### src/rtl/timestamp_streamer_if.sv
// Host pipe bundle carrying timestamp beats out of timestamp_streamer.
// Handshake: a beat transfers on a rising clk edge where pipeTVALID and
// pipeTREADY are both 1. Once the source raises pipeTVALID it keeps
// pipeTVALID, pipeTDATA and pipeTLAST unchanged until that transfer. The
// sink may change pipeTREADY freely. pipeTLAST flags the final (trailer)
// beat of a run.
interface timestamp_streamer_if;
  logic [31:0] pipeTDATA;
  logic        pipeTVALID;
  logic        pipeTREADY;
  logic        pipeTLAST;

  modport master (output pipeTDATA, output pipeTVALID, output pipeTLAST,
                  input pipeTREADY);
  modport slave  (input pipeTDATA, input pipeTVALID, input pipeTLAST,
                  output pipeTREADY);
endinterface

### src/rtl/timestamp_streamer.sv
// Profiling timestamp streamer: while a run is active, "save" commands
// capture a free-running 64-bit timer into a FIFO. Each entry streams out as
// two 32-bit beats (low word, then high word). A trailer beat carrying the
// overflow count closes the run.
// TIMER_LOAD is the value the timer takes on entry to RUN. It is 0 in normal
// use. A nonzero value lets the 64-bit wrap be reached without running for
// 2^64 cycles.
module timestamp_streamer #(
  parameter int          DEPTH      = 16,
  parameter logic [63:0] TIMER_LOAD = 64'd0
) (
  input  logic                        clk,
  input  logic                        rst,
  input  logic                        start,
  input  logic [3:0]                  command,
  output logic                        done,
  output logic [1:0]                  dbg_state,
  timestamp_streamer_if.master        pipe
);

  localparam int          AW       = $clog2(DEPTH);
  localparam logic [AW:0] FULL_CNT = (AW + 1)'(DEPTH);
  localparam logic [3:0]  CMD_SAVE   = 4'h1;
  localparam logic [3:0]  CMD_FINISH = 4'h2;

  typedef enum logic [1:0] {
    S_IDLE    = 2'd0,
    S_RUN     = 2'd1,
    S_DRAIN   = 2'd2,
    S_TRAILER = 2'd3
  } state_t;

  state_t state, state_next;

  logic [63:0]   mem [DEPTH];
  logic [AW-1:0] wr_ptr, rd_ptr;
  logic [AW:0]   count;
  logic          hi_sel;        // 0: low word of head is on the bus, 1: high word
  logic [63:0]   timer;
  logic [15:0]   ovf_count;
  logic [63:0]   head;

  logic stream_active, stream_beat, pop, push_req, push, push_reject;

  assign head          = mem[rd_ptr];
  assign stream_active = ((state == S_RUN) || (state == S_DRAIN)) && (count != '0);
  assign stream_beat   = stream_active && pipe.pipeTREADY;
  assign pop           = stream_beat && hi_sel;
  assign push_req      = (state == S_RUN) && (command == CMD_SAVE);
  // A full FIFO still takes a push when the head leaves in the same cycle.
  assign push          = push_req && ((count != FULL_CNT) || pop);
  assign push_reject   = push_req && !push;

  assign done      = (state == S_IDLE);
  assign dbg_state = state;

  // State register.
  always_ff @(posedge clk) begin
    if (rst) state <= S_IDLE;
    else     state <= state_next;
  end

  // Next-state decode and pipe outputs (data and last are zero when not valid).
  always_comb begin
    state_next      = state;
    pipe.pipeTVALID = 1'b0;
    pipe.pipeTLAST  = 1'b0;
    pipe.pipeTDATA  = 32'd0;
    case (state)
      S_IDLE:    if (start) state_next = S_RUN;
      S_RUN:     if (command == CMD_FINISH) state_next = S_DRAIN;
      S_DRAIN:   if ((count == '0) && !hi_sel) state_next = S_TRAILER;
      S_TRAILER: if (pipe.pipeTREADY) state_next = S_IDLE;
      default:   state_next = S_IDLE;
    endcase
    if (state == S_TRAILER) begin
      pipe.pipeTVALID = 1'b1;
      pipe.pipeTLAST  = 1'b1;
      pipe.pipeTDATA  = {16'hFFFF, ovf_count};
    end else if (stream_active) begin
      pipe.pipeTVALID = 1'b1;
      pipe.pipeTDATA  = hi_sel ? head[63:32] : head[31:0];
    end
  end

  // Timer, FIFO pointers, beat select and overflow counter.
  always_ff @(posedge clk) begin
    if (rst) begin
      wr_ptr    <= '0;
      rd_ptr    <= '0;
      count     <= '0;
      hi_sel    <= 1'b0;
      timer     <= 64'd0;
      ovf_count <= 16'd0;
    end else begin
      if ((state == S_IDLE) && start) begin
        timer     <= TIMER_LOAD;
        ovf_count <= 16'd0;
      end else if ((state == S_RUN) || (state == S_DRAIN)) begin
        timer <= timer + 64'd1;
      end
      if (push) wr_ptr <= wr_ptr + 1'b1;
      if (pop)  rd_ptr <= rd_ptr + 1'b1;
      count <= count + {{AW{1'b0}}, push} - {{AW{1'b0}}, pop};
      if (stream_beat) hi_sel <= ~hi_sel;
      if (push_reject && (ovf_count != 16'hFFFF)) ovf_count <= ovf_count + 16'd1;
    end
  end

  // FIFO storage; contents are only observed while the FIFO is non-empty.
  always_ff @(posedge clk) begin
    if (push) mem[wr_ptr] <= timer;
  end

endmodule

### src/flat_wrapper.sv
// flat-port wrapper written by rule: the top's interface ports become plain ports
module timestamp_streamer_flat 
#(
  parameter int          DEPTH      = 16,
  parameter logic [63:0] TIMER_LOAD = 64'd0
)
  (clk, rst, start, command, done, dbg_state, pipe_pipeTDATA, pipe_pipeTVALID, pipe_pipeTLAST, pipe_pipeTREADY);
  timestamp_streamer_if pipe_i ();
  input  logic clk;
  input  logic rst;
  input  logic start;
  input  logic [3:0] command;
  output logic done;
  output logic [1:0] dbg_state;
  output wire logic [$bits(pipe_i.pipeTDATA)-1:0] pipe_pipeTDATA;
  output wire logic [$bits(pipe_i.pipeTVALID)-1:0] pipe_pipeTVALID;
  output wire logic [$bits(pipe_i.pipeTLAST)-1:0] pipe_pipeTLAST;
  input wire logic [$bits(pipe_i.pipeTREADY)-1:0] pipe_pipeTREADY;
  assign pipe_pipeTDATA = pipe_i.pipeTDATA;
  assign pipe_pipeTVALID = pipe_i.pipeTVALID;
  assign pipe_pipeTLAST = pipe_i.pipeTLAST;
  assign pipe_i.pipeTREADY = pipe_pipeTREADY;
  timestamp_streamer #(.DEPTH(DEPTH), .TIMER_LOAD(TIMER_LOAD)) u_core (.clk(clk), .rst(rst), .start(start), .command(command), .done(done), .dbg_state(dbg_state), .pipe(pipe_i));
endmodule
### config.mk
export PLATFORM = asap7
export DESIGN_NAME = timestamp_streamer_flat
export DESIGN_NICKNAME = d
export VERILOG_FILES = /design/src/rtl/timestamp_streamer_if.sv /design/src/rtl/timestamp_streamer.sv /design/src/flat_wrapper.sv
export SDC_FILE = /design/constraint.sdc
export NUM_CORES = 1
export LEC_CHECK = 0
export BUFFER_PORTS_ARGS = -buffer_cell BUFx2_ASAP7_75t_R
export CELL_PAD_IN_SITES_DETAIL_PLACEMENT = 1
export CELL_PAD_IN_SITES_GLOBAL_PLACEMENT = 1
export CORE_MARGIN = 1
export CORE_UTILIZATION = 45
export CORNER = WC
export DETAILED_ROUTE_END_ITERATION = 10
export GPL_ROUTABILITY_DRIVEN = 0
export GPL_TIMING_DRIVEN = 0
export PLACE_DENSITY_LB_ADDON = 0.1
export SLEW_MARGIN = 30
export SYNTH_ARGS = -nofsm -noshare
export SYNTH_HDL_FRONTEND = slang
export SYNTH_SLANG_ARGS = --single-unit
### constraint.sdc
# times in ps, capacitances in fF
create_clock -name clk -period 1070 [get_ports clk]
set_clock_uncertainty 5 [all_clocks]
set_input_delay 214 -clock clk [delete_from_list [all_inputs] [get_ports clk]]
set_output_delay 214 -clock clk [all_outputs]
set_load 0.5 [all_outputs]
Word-level counts from Yosys, hierarchy flattened
Memories as Yosys holds them, arrays and structs flattened. A register that Yosys moved wholly into a read port is not among the register bits.
Cells that the tools add are included.
{"block": "totals", "regBits": 96, "ram_bits": 1024, "out_inout_bits": 37, "elab_cells": 62, "mem_count": 1}
{"name": "u_core.mem", "words": 16, "width": 64, "read_ports": 1, "rd_clocked_by_memory_dff": 1, "wr": 1, "line": "timestamp_streamer.sv:35", "source": "logic [63:0] mem [DEPTH];"}
{"block": "classes", "addsub": 6, "n_eq_ne": 11, "n_mux": 17, "n_bitwise": 1, "reduce_logical": 19}
{"operator": "$mux W32", "n": 3}
{"operator": "$add A64 B1 Y64 const B", "n": 1}
{"operator": "$mux W16", "n": 2}
{"operator": "$add A16 B1 Y16 const B", "n": 1}
{"operator": "$ne A16 B16 Y1 const B", "n": 1}
{"operator": "$logic_and A1 B1 Y1", "n": 9}
{"operator": "$add A4 B1 Y4 const B", "n": 2}
{"operator": "$mux W2", "n": 4}
{"operator": "$mux W4", "n": 2}
{"operator": "$ne A2 B2 Y1 const B", "n": 4}
{"operator": "$pmux W2 S4", "n": 1}
{"operator": "$add A5 B1 Y5", "n": 1}
{"operator": "$logic_not A5 Y1", "n": 1}
{"operator": "$mux W1", "n": 5}
{"operator": "$ne A5 B5 Y1 const B", "n": 1}
{"operator": "$reduce_bool A5 Y1", "n": 1}
{"operator": "$sub A5 B1 Y5", "n": 1}
{"operator": "$eq A2 B2 Y1 const B", "n": 2}
{"operator": "$eq A4 B1 Y1 const B", "n": 1}
{"operator": "$eq A4 B2 Y1 const B", "n": 1}
{"operator": "$reduce_and A4 Y1", "n": 1}
{"operator": "$eq A2 B1 Y1 const B", "n": 1}
{"operator": "$logic_not A1 Y1", "n": 2}
{"operator": "$logic_not A2 Y1", "n": 1}
{"operator": "other kinds (4)", "n": 5}

Logic depth before layout (Yosys ltp)
Gate-level depths: netlist of the first run.
{"block": "depth", "ltp_word": 11, "ltp_mapped": 12, "mapped_depth_nobuf": 10}

Least setup slack after synthesis of the first run
No wires, ideal clock.
{"block": "synth_timing", "path_type": "flip-flop to output port", "from": "register with a tool-made name", "to": "output port pipe_pipeTDATA[17]", "arrival_ps": 492.2, "required_time_ps": 851.0, "path_slack_ps": 358.8, "stages_incl_launch_ff": 11, "n_path_buf": 4, "cell_sequence": "DFFHQNx1 BUFx2 INVx1 BUFx2 BUFx2 BUFx2 OAI21x1 AO21x1 OR4x1 OA211x2 AO21x1"}
{"element": "end: declaration", "line": "flat_wrapper.sv:15", "source": "output wire logic [$bits(pipe_i.pipeTDATA)-1:0] pipe_pipeTDATA;"}

==> impl_metrics.env, run 1 <==
export IMPL_timing_slew_headroom_pct=34.7
export IMPL_cts_hold_buf=0
export IMPL_cts_clk_slew_worst_paths_ps=29
export IMPL_insertion_delay_ps=157
export IMPL_netlist_instances=5987
export IMPL_max_stage_delay_ps=77
export IMPL_rr_endpoint="u_core.mem[11][49]"
export IMPL_period_minus_slack_ps=1064
export IMPL_power_density_nw_per_um2=2370
export IMPL_dieArea_um2=1890
export IMPL_total_power_mw=1.94
export IMPL_start_util_pct=45.2
export IMPL_required_ps=851
export IMPL_cp_arrival_ps=845
export IMPL_peakVddDrop_mv=1.18
export IMPL_cts_buffers_inserted=68
export IMPL_path_common_cell="BUFx2"
export IMPL_setup_viol=0
export IMPL_synth_area_leaders="DFFHQNx1 (42%), NAND2x1 (11%), AOI21x1 (8.8%), AND2x2 (7.4%), OA211x2 (6.7%)"
export IMPL_dr_total_vias=60500
export IMPL_crit_slowest_cell="BUFx3"
export IMPL_end_kind="output port"
export IMPL_ff2ff_path_depth=8
export IMPL_htree_levels=3
export IMPL_hold_depth=1
export IMPL_grt_pass1_wl_um=38900
export IMPL_grt_max_degree=23
export IMPL_ys_ff_latch=1124
export IMPL_path_cells="BUFx2 > INVx1 > BUFx2 > BUFx3 > BUFx4f > NAND2x1 > OA211x2 > OR4x1 > AO21x1 > AO21x1 > BUFx2"
export IMPL_synth_async_sr_flop_share_pct=0
export IMPL_start_kind="register"
export IMPL_syn_area_um2=775
export IMPL_ys_warn_count=1
export IMPL_p_leak_nw=11900
export IMPL_route_detailed_drc=0
export IMPL_yosys_area_top_type="DFFHQNx1"
export IMPL_die_h_um=43.5
export IMPL_pin_count=45
export IMPL_rsz0062_at_grt="no"
export IMPL_final_period_utilization_pct=99.5
export IMPL_root_buffer="BUFx8"
export IMPL_hold_path_startpoint="u_core.mem[3][61]"
export IMPL_grt_pass1_vias=50100
export IMPL_syn2layout_area_growth_pct=5.65
export IMPL_r2r_slack_ps=340
export IMPL_synthTopCellsByCount="DFFHQNx1 (1124), NAND2x1 (980), AND2x2 (655)"
export IMPL_finalHoldViolations=0
export IMPL_place_port_buffers=43
export IMPL_clock_sinks=1124
export IMPL_avgSynthCellArea_um2=0.129
export IMPL_synth_flop_cell="DFFHQNx1"
export IMPL_status="complete, no violations"
export IMPL_wl_per_cell_um=4.55
export IMPL_num_rows=153
export IMPL_utilization_pct=47.8
export IMPL_overflow=0
export IMPL_finalMaxSlewViolations=0
export IMPL_holdCritPathClass="reg2reg"
export IMPL_synth_seq_area_share_pct=42.3
export IMPL_num_antenna_cells=0
export IMPL_clk_path_buf_depth=3
export IMPL_syn_nets=5996
export IMPL_track_usage_pct=18.1
export IMPL_critPathKind="reg2out"
export IMPL_drtPass1Iterations=4
export IMPL_hold_end="u_core.mem[3][61]"
export IMPL_routed_wl_um=29700
export IMPL_holdWs_ps=72.3
export IMPL_drive_above_1_share_pct=39.9
export IMPL_synth_top_area_share_pct=42.3
export IMPL_tightest_slew_ps=209
export IMPL_max_cap_viol_count=0
export IMPL_cts_setup_buffers=0
export IMPL_drtIter0Drc=1181
export IMPL_worstReg2RegStart="u_core.count[1]"
export IMPL_nets=6108
export IMPL_synth_cell_types=31
export IMPL_core_region_area_um2=1710
export IMPL_post_synth_top_count_cell="DFFHQNx1"
export IMPL_finalSetupTns_ps=0
export IMPL_die_w_um=43.5
export IMPL_max_freq_ghz=0.939
export IMPL_crit_fanout=10
export IMPL_cts_tree="done"
export IMPL_vias_per_cell=9.26
export IMPL_hpwl_um=21000
export IMPL_ant_nets=0
flip-flops by register name (all words and copies together), names as in the netlist, named ones only:
name	cells
u_core.count	5
u_core.dbg_state	2
u_core.hi_sel	1
u_core.mem	1024
u_core.ovf_count	16
u_core.rd_ptr	4
u_core.timer	64
u_core.wr_ptr	4
cell type report:
class	instances	area, um^2
buffer	586	45.5
clock buffer	109	27.6
clock inverter	10	1.11
fill	11100	894
inverter	477	20.9
multi-input combinational	3799	382
sequential	1124	328
tap	383	11.2
timing repair buffer	43	3.13
repair_timing:
| item | CTS | global route |
|---|---|---|
| pin swaps | 0 | 0 |
| endpoints found under the setup margin | 26 | 17 |
| gates resized for setup | 26 | 21 |
routing by layer:
metal / wire length, um / vias to the layer above / global-route usage (%)
M7: 51 / - / 0.154
M6: 23 / 8 / 0
M5: 979 / 38 / 4.14
M4: 3780 / 532 / 6.67
M3: 13900 / 4559 / 36.3
M2: 10900 / 35300 / 41.6
M1: - / 20000 / -
per-stage QoR:
step | std cells | worst slack (ps) | area (um^2)
6_report | 6531 | 5.57 | 819
4_1_cts | 6531 | 1.60 | 819
3_5_place_dp | 6413 | 120 | 789
2_1_floorplan | 5987 | 359 | 775
3_3_place_gp | 6413 | 117 | 789
5_1_grt | 6531 | 1.20 | 819
cell families (layout without fill, tap and decap cells):
kind of cell               after synthesis  after routing  synth area share (%)
DFF                                   1124           1124                  42.3
adders and majority gates                1              1                0.0263
buffers and inverters                 1064           1225                  8.47
xor gates and xnor gates                60             60                  1.24
and+or+nand+nor                       2022           2022                  23.3
AOI/OAI and AO/OA                     1716           1716                  24.7
how the worst max path moves through the flow:
stage / end / start / slack [ps] / depth (start not counted)
floorplan: pipe_pipeTDATA[17] / register / 359 / 10
global placement: pipe_pipeTDATA[17] / register / 117 / 10
detailed placement: pipe_pipeTDATA[17] / register / 120 / 10
CTS: pipe_pipeTDATA[27] / register / 2 / 10
global route: pipe_pipeTDATA[19] / register / 1 / 11
finish: pipe_pipeTDATA[17] / register / 6 / 11
cell usage in the layout, fill, tap and decap left out, types with 43 or more instances in the layout:
cell type | synthesis | layout
AO21x1 | 95 | 95
BUFx3 | 70 | 100
OA211x2 | 445 | 445
OR2x2 | 45 | 45
OA21x2 | 485 | 485
AND3x1 | 43 | 43
AND2x2 | 655 | 655
OAI21x1 | 48 | 48
OR5x1 | 61 | 61
INVx1 | 477 | 476
XOR2x2 | 48 | 48
OR4x1 | 122 | 122
BUFx16f | 0 | 62
DFFHQNx1 | 1124 | 1124
NAND2x1 | 980 | 980
BUFx2 | 501 | 516
OR3x1 | 84 | 84
AOI21x1 | 583 | 583
critical path: cells and delay by family, from the launching register on:
family / cells / cell delay (ps)
buf+inv: 6 / 332
compound gates: 3 / 178
simple gates: 2 / 79
flops: 1 / 77
power breakdown:
part           leakage (nW)  internal, mW  switching, mW
registers              3300          1.02         0.0124
logic                  8030        0.0674         0.0463
clock network           602         0.423          0.366
total                 11900          1.51          0.424
Note: power is estimated with default switching activity, not from simulation.
==> run 2: changes to the inputs <==
--- a/config.mk
+++ b/config.mk
@@ -9,8 +9,9 @@
 export CELL_PAD_IN_SITES_DETAIL_PLACEMENT = 1
 export CELL_PAD_IN_SITES_GLOBAL_PLACEMENT = 1
 export CORE_MARGIN = 1
-export CORE_UTILIZATION = 45
+export CORE_UTILIZATION = 50
 export CORNER = WC
+export CTS_CLUSTER_DIAMETER = 40
 export DETAILED_ROUTE_END_ITERATION = 10
 export GPL_ROUTABILITY_DRIVEN = 0
 export GPL_TIMING_DRIVEN = 0
==> run 2 against run 1 <==
The run now ends with setup timing unresolved. Final area decreased by 0.21%. Via count increased by 0.63%. Fmax decreased by 0.64%. First-iteration DRC count decreased by 0.68%. Critical path depth decreased by 1. Core utilization increased by 5.3 points. Combinational power about the same. Largest power group unchanged. Highest routed layer unchanged.
==> impl_metrics.env, run 2 (same netlist as run 1, synthesis figures left out) <==
export IMPL_die_w_um=41.4
export IMPL_dp_slack_ps=117
export IMPL_multiInputGateArea_um2=382
export IMPL_path_cells="BUFx2 > INVx1 > BUFx2 > BUFx2 > BUFx3 > OA211x2 > OR5x1 > AO21x1 > AO21x1 > BUFx2"
export IMPL_num_antenna_cells=0
export IMPL_hpwl_um=20400
export IMPL_required_ps=851
export IMPL_core_region_area_um2=1540
export IMPL_syn2layout_area_growth_pct=5.42
export IMPL_ant_nets=0
export IMPL_cts_tree="done"
export IMPL_max_cap_viol_count=0
export IMPL_finalHoldViolations=0
export IMPL_cp_num_buf_inv=6
export IMPL_critPathTopFamily="buffers and inverters"
export IMPL_tightest_slew_ps=192
export IMPL_p_leak_nw=11900
export IMPL_holdWs_ps=71.4
export IMPL_setup_viol=1
export IMPL_holdCritPathClass="reg2reg"
export IMPL_final_common_cell="DFFHQNx1"
export IMPL_pin_count=45
export IMPL_timing_slew_headroom_pct=40.1
export IMPL_grt_pass1_vias=50300
export IMPL_track_usage_pct=19.5
export IMPL_max_freq_ghz=0.933
export IMPL_routed_wl_um=28700
export IMPL_fin_ws_ps=-1.26
export IMPL_cts_buffers_inserted=67
export IMPL_power_density_nw_per_um2=2350
export IMPL_drive_above_1_share_pct=39.8
export IMPL_die_h_um=41.4
export IMPL_max_stage_delay_ps=87
export IMPL_cts_hold_buf=0
export IMPL_total_power_mw=1.92
export IMPL_cts_clk_slew_worst_paths_ps=23
export IMPL_place_port_buffers=43
export IMPL_overflow=0
export IMPL_finalMaxSlewViolations=0
export IMPL_nets=6110
export IMPL_critPathKind="reg2out"
export IMPL_dp_cells=6395
export IMPL_final_cell_mix="DFFHQNx1 (1124), NAND2x1 (980), AND2x2 (655)"
export IMPL_drtPass1Iterations=5
export IMPL_instances_no_fill=6506
export IMPL_status="complete, but fails checks"
export IMPL_regArea_um2=328
export IMPL_num_rows=145
export IMPL_start_util_pct=50.4
export IMPL_largest_register_ffs=1024
export IMPL_period_minus_slack_ps=1071
export IMPL_final_period_utilization_pct=100
export IMPL_start_kind="register"
export IMPL_fillerInstances=10400
export IMPL_crit_fanout=19
export IMPL_drtIter0Drc=1173
export IMPL_grt_pass1_wl_um=37700
export IMPL_route_detailed_drc=0
export IMPL_clk_path_buf_depth=3
export IMPL_wl_per_cell_um=4.42
export IMPL_cp_arrival_ps=852
export IMPL_root_buffer="BUFx8"
export IMPL_insertion_delay_ps=151
export IMPL_end_kind="output port"
export IMPL_clock_sinks=1124
export IMPL_utilization_pct=53.1
export IMPL_top_regs="u_core.mem x1024, u_core.timer x64, u_core.ovf_count x16"
export IMPL_dieArea_um2=1710
export IMPL_crit_slowest_cell="BUFx3"
export IMPL_htree_levels=3
export IMPL_path_common_cell="BUFx2"
export IMPL_grt_max_degree=24
export IMPL_vias_per_cell=9.35
export IMPL_violations="setup timing"
export IMPL_regMostFlops="u_core.mem"
export IMPL_peakVddDrop_mv=1.25
export IMPL_dr_total_vias=60800
export IMPL_rsz0062_at_grt="yes"
run 2: changes by cell type in the layout (fill, tap and decap cells not counted), moves of 4 or more:
cell	previous run	this run
BUFx10	14	10
INVx3	7	2
BUFx3	100	92
BUFx4f	24	20
BUFx2	516	531
run 2: power breakdown:
part           leakage (nW)  internal, mW  switching, mW  total (mW)
combinational          8030        0.0674         0.0455       0.121
sequential             3300          1.02         0.0125        1.03
clock                   578         0.407          0.360       0.768
run 2: layout make-up:
class,count,share of cell area (%)
Buffer,586,5.53
Inverter,477,2.55
Sequential cell,1124,40.1
Timing Repair Buffer,46,0.430
Clock inverter,6,0.105
Clock buffer,105,3.26
Multi-Input combinational cell,3799,46.7
Tap cell,363,1.30
run 2: what timing repair did:
action | CTS | global route
setup endpoints to repair | 26 | 21
setup buffers | 1 | 0
resized for setup | 16 | 14
cloned | 0 | 0
run 2: per-layer routing:
| layer | up-vias | routed length [um] | GRT usage [%] |
|---|---|---|---|
| M7 | - | 3 | 0 |
| M6 | 4 | 124 | 0.410 |
| M5 | 44 | 986 | 4.39 |
| M4 | 565 | 4040 | 6.82 |
| M3 | 5087 | 13500 | 39.2 |
| M2 | 35100 | 10100 | 44.4 |
| M1 | 20000 | - | - |
run 2: worst paths after layout:
kind / slack, ps / cells after the start / startpoint / endpoint
hold reg to reg: 71 / 1 / u_core.mem[3][51] / u_core.mem[3][51]
hold / removal: 71 / 1 / u_core.mem[3][51] / u_core.mem[3][51]
setup / recovery: -1 / 10 / register / pipe_pipeTDATA[27]
setup reg to reg: 346 / 9 / u_core.count[1] / u_core.mem[12][24]
run 2: metrics by stage:
stage,instance area (um^2),TNS (ps)
finish,817,-1.26
floorplan,775,0
global route,817,-7.85
global placement,789,0
CTS,817,0
detailed placement,789,0
run 2: worst reg2reg max path, delay by kind of cell, from the launching register on:
kind            cells  stage delay, ps
compound gates      2             107
buf+inv             4             263
simple gates        3             204
flops               1             118
==> run 3: changes to the inputs <==
==> constraint.sdc (replaced) <==
# times in ps, capacitances in fF
create_clock -name clk -period 1070 [get_ports clk]
set_clock_uncertainty 5 [all_clocks]
set_input_delay 107 -clock clk [delete_from_list [all_inputs] [get_ports clk]]
set_output_delay 107 -clock clk [all_outputs]
set_load 0.5 [all_outputs]
==> run 3 against run 2 <==
The run now ends clean. Non-clock buffer count rose by 1. Hold slack lost 60 ps. Clock power barely moved. Via count rose by 0.20%. Fmax rose by 3.8%. Sequential cell count unchanged. First-iteration DRC count increased by 2.0%. Setup slack improved by 39 ps. Register-to-register slack improved by 2 ps. Final area barely moved. Die area is the same. Largest power group unchanged.
==> impl_metrics.env, run 3 (same netlist as run 1, synthesis figures left out) <==
export IMPL_status="complete, no violations"
export IMPL_start_util_pct=50.4
export IMPL_total_power_mw=1.92
export IMPL_die_w_um=41.4
export IMPL_cts_clk_slew_worst_paths_ps=22
export IMPL_cts_buffers_inserted=67
export IMPL_period_minus_slack_ps=1032
export IMPL_peakVddDrop_mv=1.25
export IMPL_insertion_delay_ps=154
export IMPL_num_antenna_cells=0
export IMPL_wl_per_cell_um=4.42
export IMPL_top_regs="u_core.mem x1024, u_core.timer x64, u_core.ovf_count x16"
export IMPL_grt_max_degree=24
export IMPL_finalSetupTns_ps=0
export IMPL_drtPass1Iterations=6
export IMPL_route_detailed_drc=0
export IMPL_critPathKind="reg2out"
export IMPL_cts_setup_buffers=0
export IMPL_final_common_cell="DFFHQNx1"
export IMPL_grt_pass1_wl_um=37800
export IMPL_top_layer_used="M7"
export IMPL_multiInputGateArea_um2=382
export IMPL_m2_length_um=10100
export IMPL_dr_total_vias=61000
export IMPL_wl_m3_um=13500
export IMPL_setup_viol=0
export IMPL_nets=6111
export IMPL_end_kind="output port"
export IMPL_htree_levels=3
export IMPL_cp_arrival_ps=920
export IMPL_ant_nets=0
export IMPL_root_buffer="BUFx8"
export IMPL_power_density_nw_per_um2=2350
export IMPL_cts_tree="done"
export IMPL_rsz0062_at_grt="no"
export IMPL_crit_fanout=10
export IMPL_final_cell_mix="DFFHQNx1 (1124), NAND2x1 (980), AND2x2 (655)"
export IMPL_tightest_slew_ps=189
export IMPL_required_ps=958
export IMPL_clock_sinks=1124
export IMPL_drive_above_1_share_pct=39.8
export IMPL_max_freq_ghz=0.969
export IMPL_ff2ff_path_depth=9
export IMPL_wl_m4_um=4070
export IMPL_core_region_area_um2=1540
export IMPL_p_leak_nw=11900
export IMPL_clk_path_buf_depth=3
export IMPL_start_kind="register"
export IMPL_hpwl_um=20400
export IMPL_hold_depth=3
export IMPL_fillerInstances=10400
export IMPL_vias_per_cell=9.37
export IMPL_overflow=0
export IMPL_routed_wl_um=28800
export IMPL_cts_resized=0
export IMPL_holdCritPathClass="in2reg"
export IMPL_syn2layout_area_growth_pct=5.36
export IMPL_final_period_utilization_pct=96.4
export IMPL_max_cap_viol_count=0
export IMPL_num_rows=145
export IMPL_finalMaxSlewViolations=0
export IMPL_finalHoldViolations=0
export IMPL_die_h_um=41.4
export IMPL_dieArea_um2=1710
export IMPL_place_port_buffers=43
export IMPL_pin_count=45
export IMPL_timing_slew_headroom_pct=40.8
export IMPL_grt_pass1_vias=50300
export IMPL_track_usage_pct=19.5
export IMPL_regMostFlops="u_core.mem"
export IMPL_largest_register_ffs=1024
export IMPL_regArea_um2=328
export IMPL_drtIter0Drc=1197
==> run 3: final timing paths <==
check / from / to / slack, ps
max reg2reg: u_core.count[1] / u_core.mem[5][24] / 348
min reg2reg: u_core.mem[3][51] / u_core.mem[3][51] / 71
min: command[0] / u_core.dbg_state[1] / 12
max: register / pipe_pipeTDATA[27] / 38
==> run 3: power by group <==
group          internal (mW)  switching, mW
Sequential              1.02         0.0125
Combinational         0.0674         0.0456
Clock                  0.407          0.361
Total                   1.49          0.419
==> run 3: worst max-delay path: stages (launching register included) <==
cell and delay (ps):
DFFHQNx1 109, BUFx2 94, NOR2x1 40, BUFx2 74
BUFx2 76, BUFx2 77, AO32x1 65, OR4x1 63
AO21x1 55, AO21x1 58, BUFx2 39
==> run 3: final cells by class <==
class	instances	share of cell area, %
sequential	1124	40.1
buffer	587	5.48
multi-input combinational	3799	46.7
clock inverter	6	0.105
inverter	477	2.55
clock buffer	105	3.26
timing repair buffer	46	0.421
tap	363	1.30
==> run 3: metrics by stage <==
| step | cells | hold slack [ps] | worst slack [ps] | utilization [%] | area (um^2) |
|---|---|---|---|---|---|
| after floorplan | 5987 | 69.4 | 466 | - | 775 |
| after global placement | 6393 | 71.2 | 223 | 51.3 | 789 |
| after detailed placement | 6395 | 72.2 | 224 | 51.3 | 789 |
| after CTS | 6507 | 2.30 | 50.5 | 53.1 | 817 |
| after global routing | 6507 | 5.60 | 23.5 | 53.1 | 817 |
| final | 6507 | 11.6 | 38.0 | 53.1 | 817 |
==> run 3: repair_timing <==
item                                   4_1_cts  5_1_grt
hold buffers                                 1        0
setup endpoints to repair                    0        0
endpoints found under the hold margin        3        0
==> run 3: per-layer routing <==
metal	up-vias	global-route usage, %
M7	-	0
M6	2	0.410
M5	50	4.50
M4	612	6.90
M3	5071	39.1
M2	35200	44.4
M1	20000	-
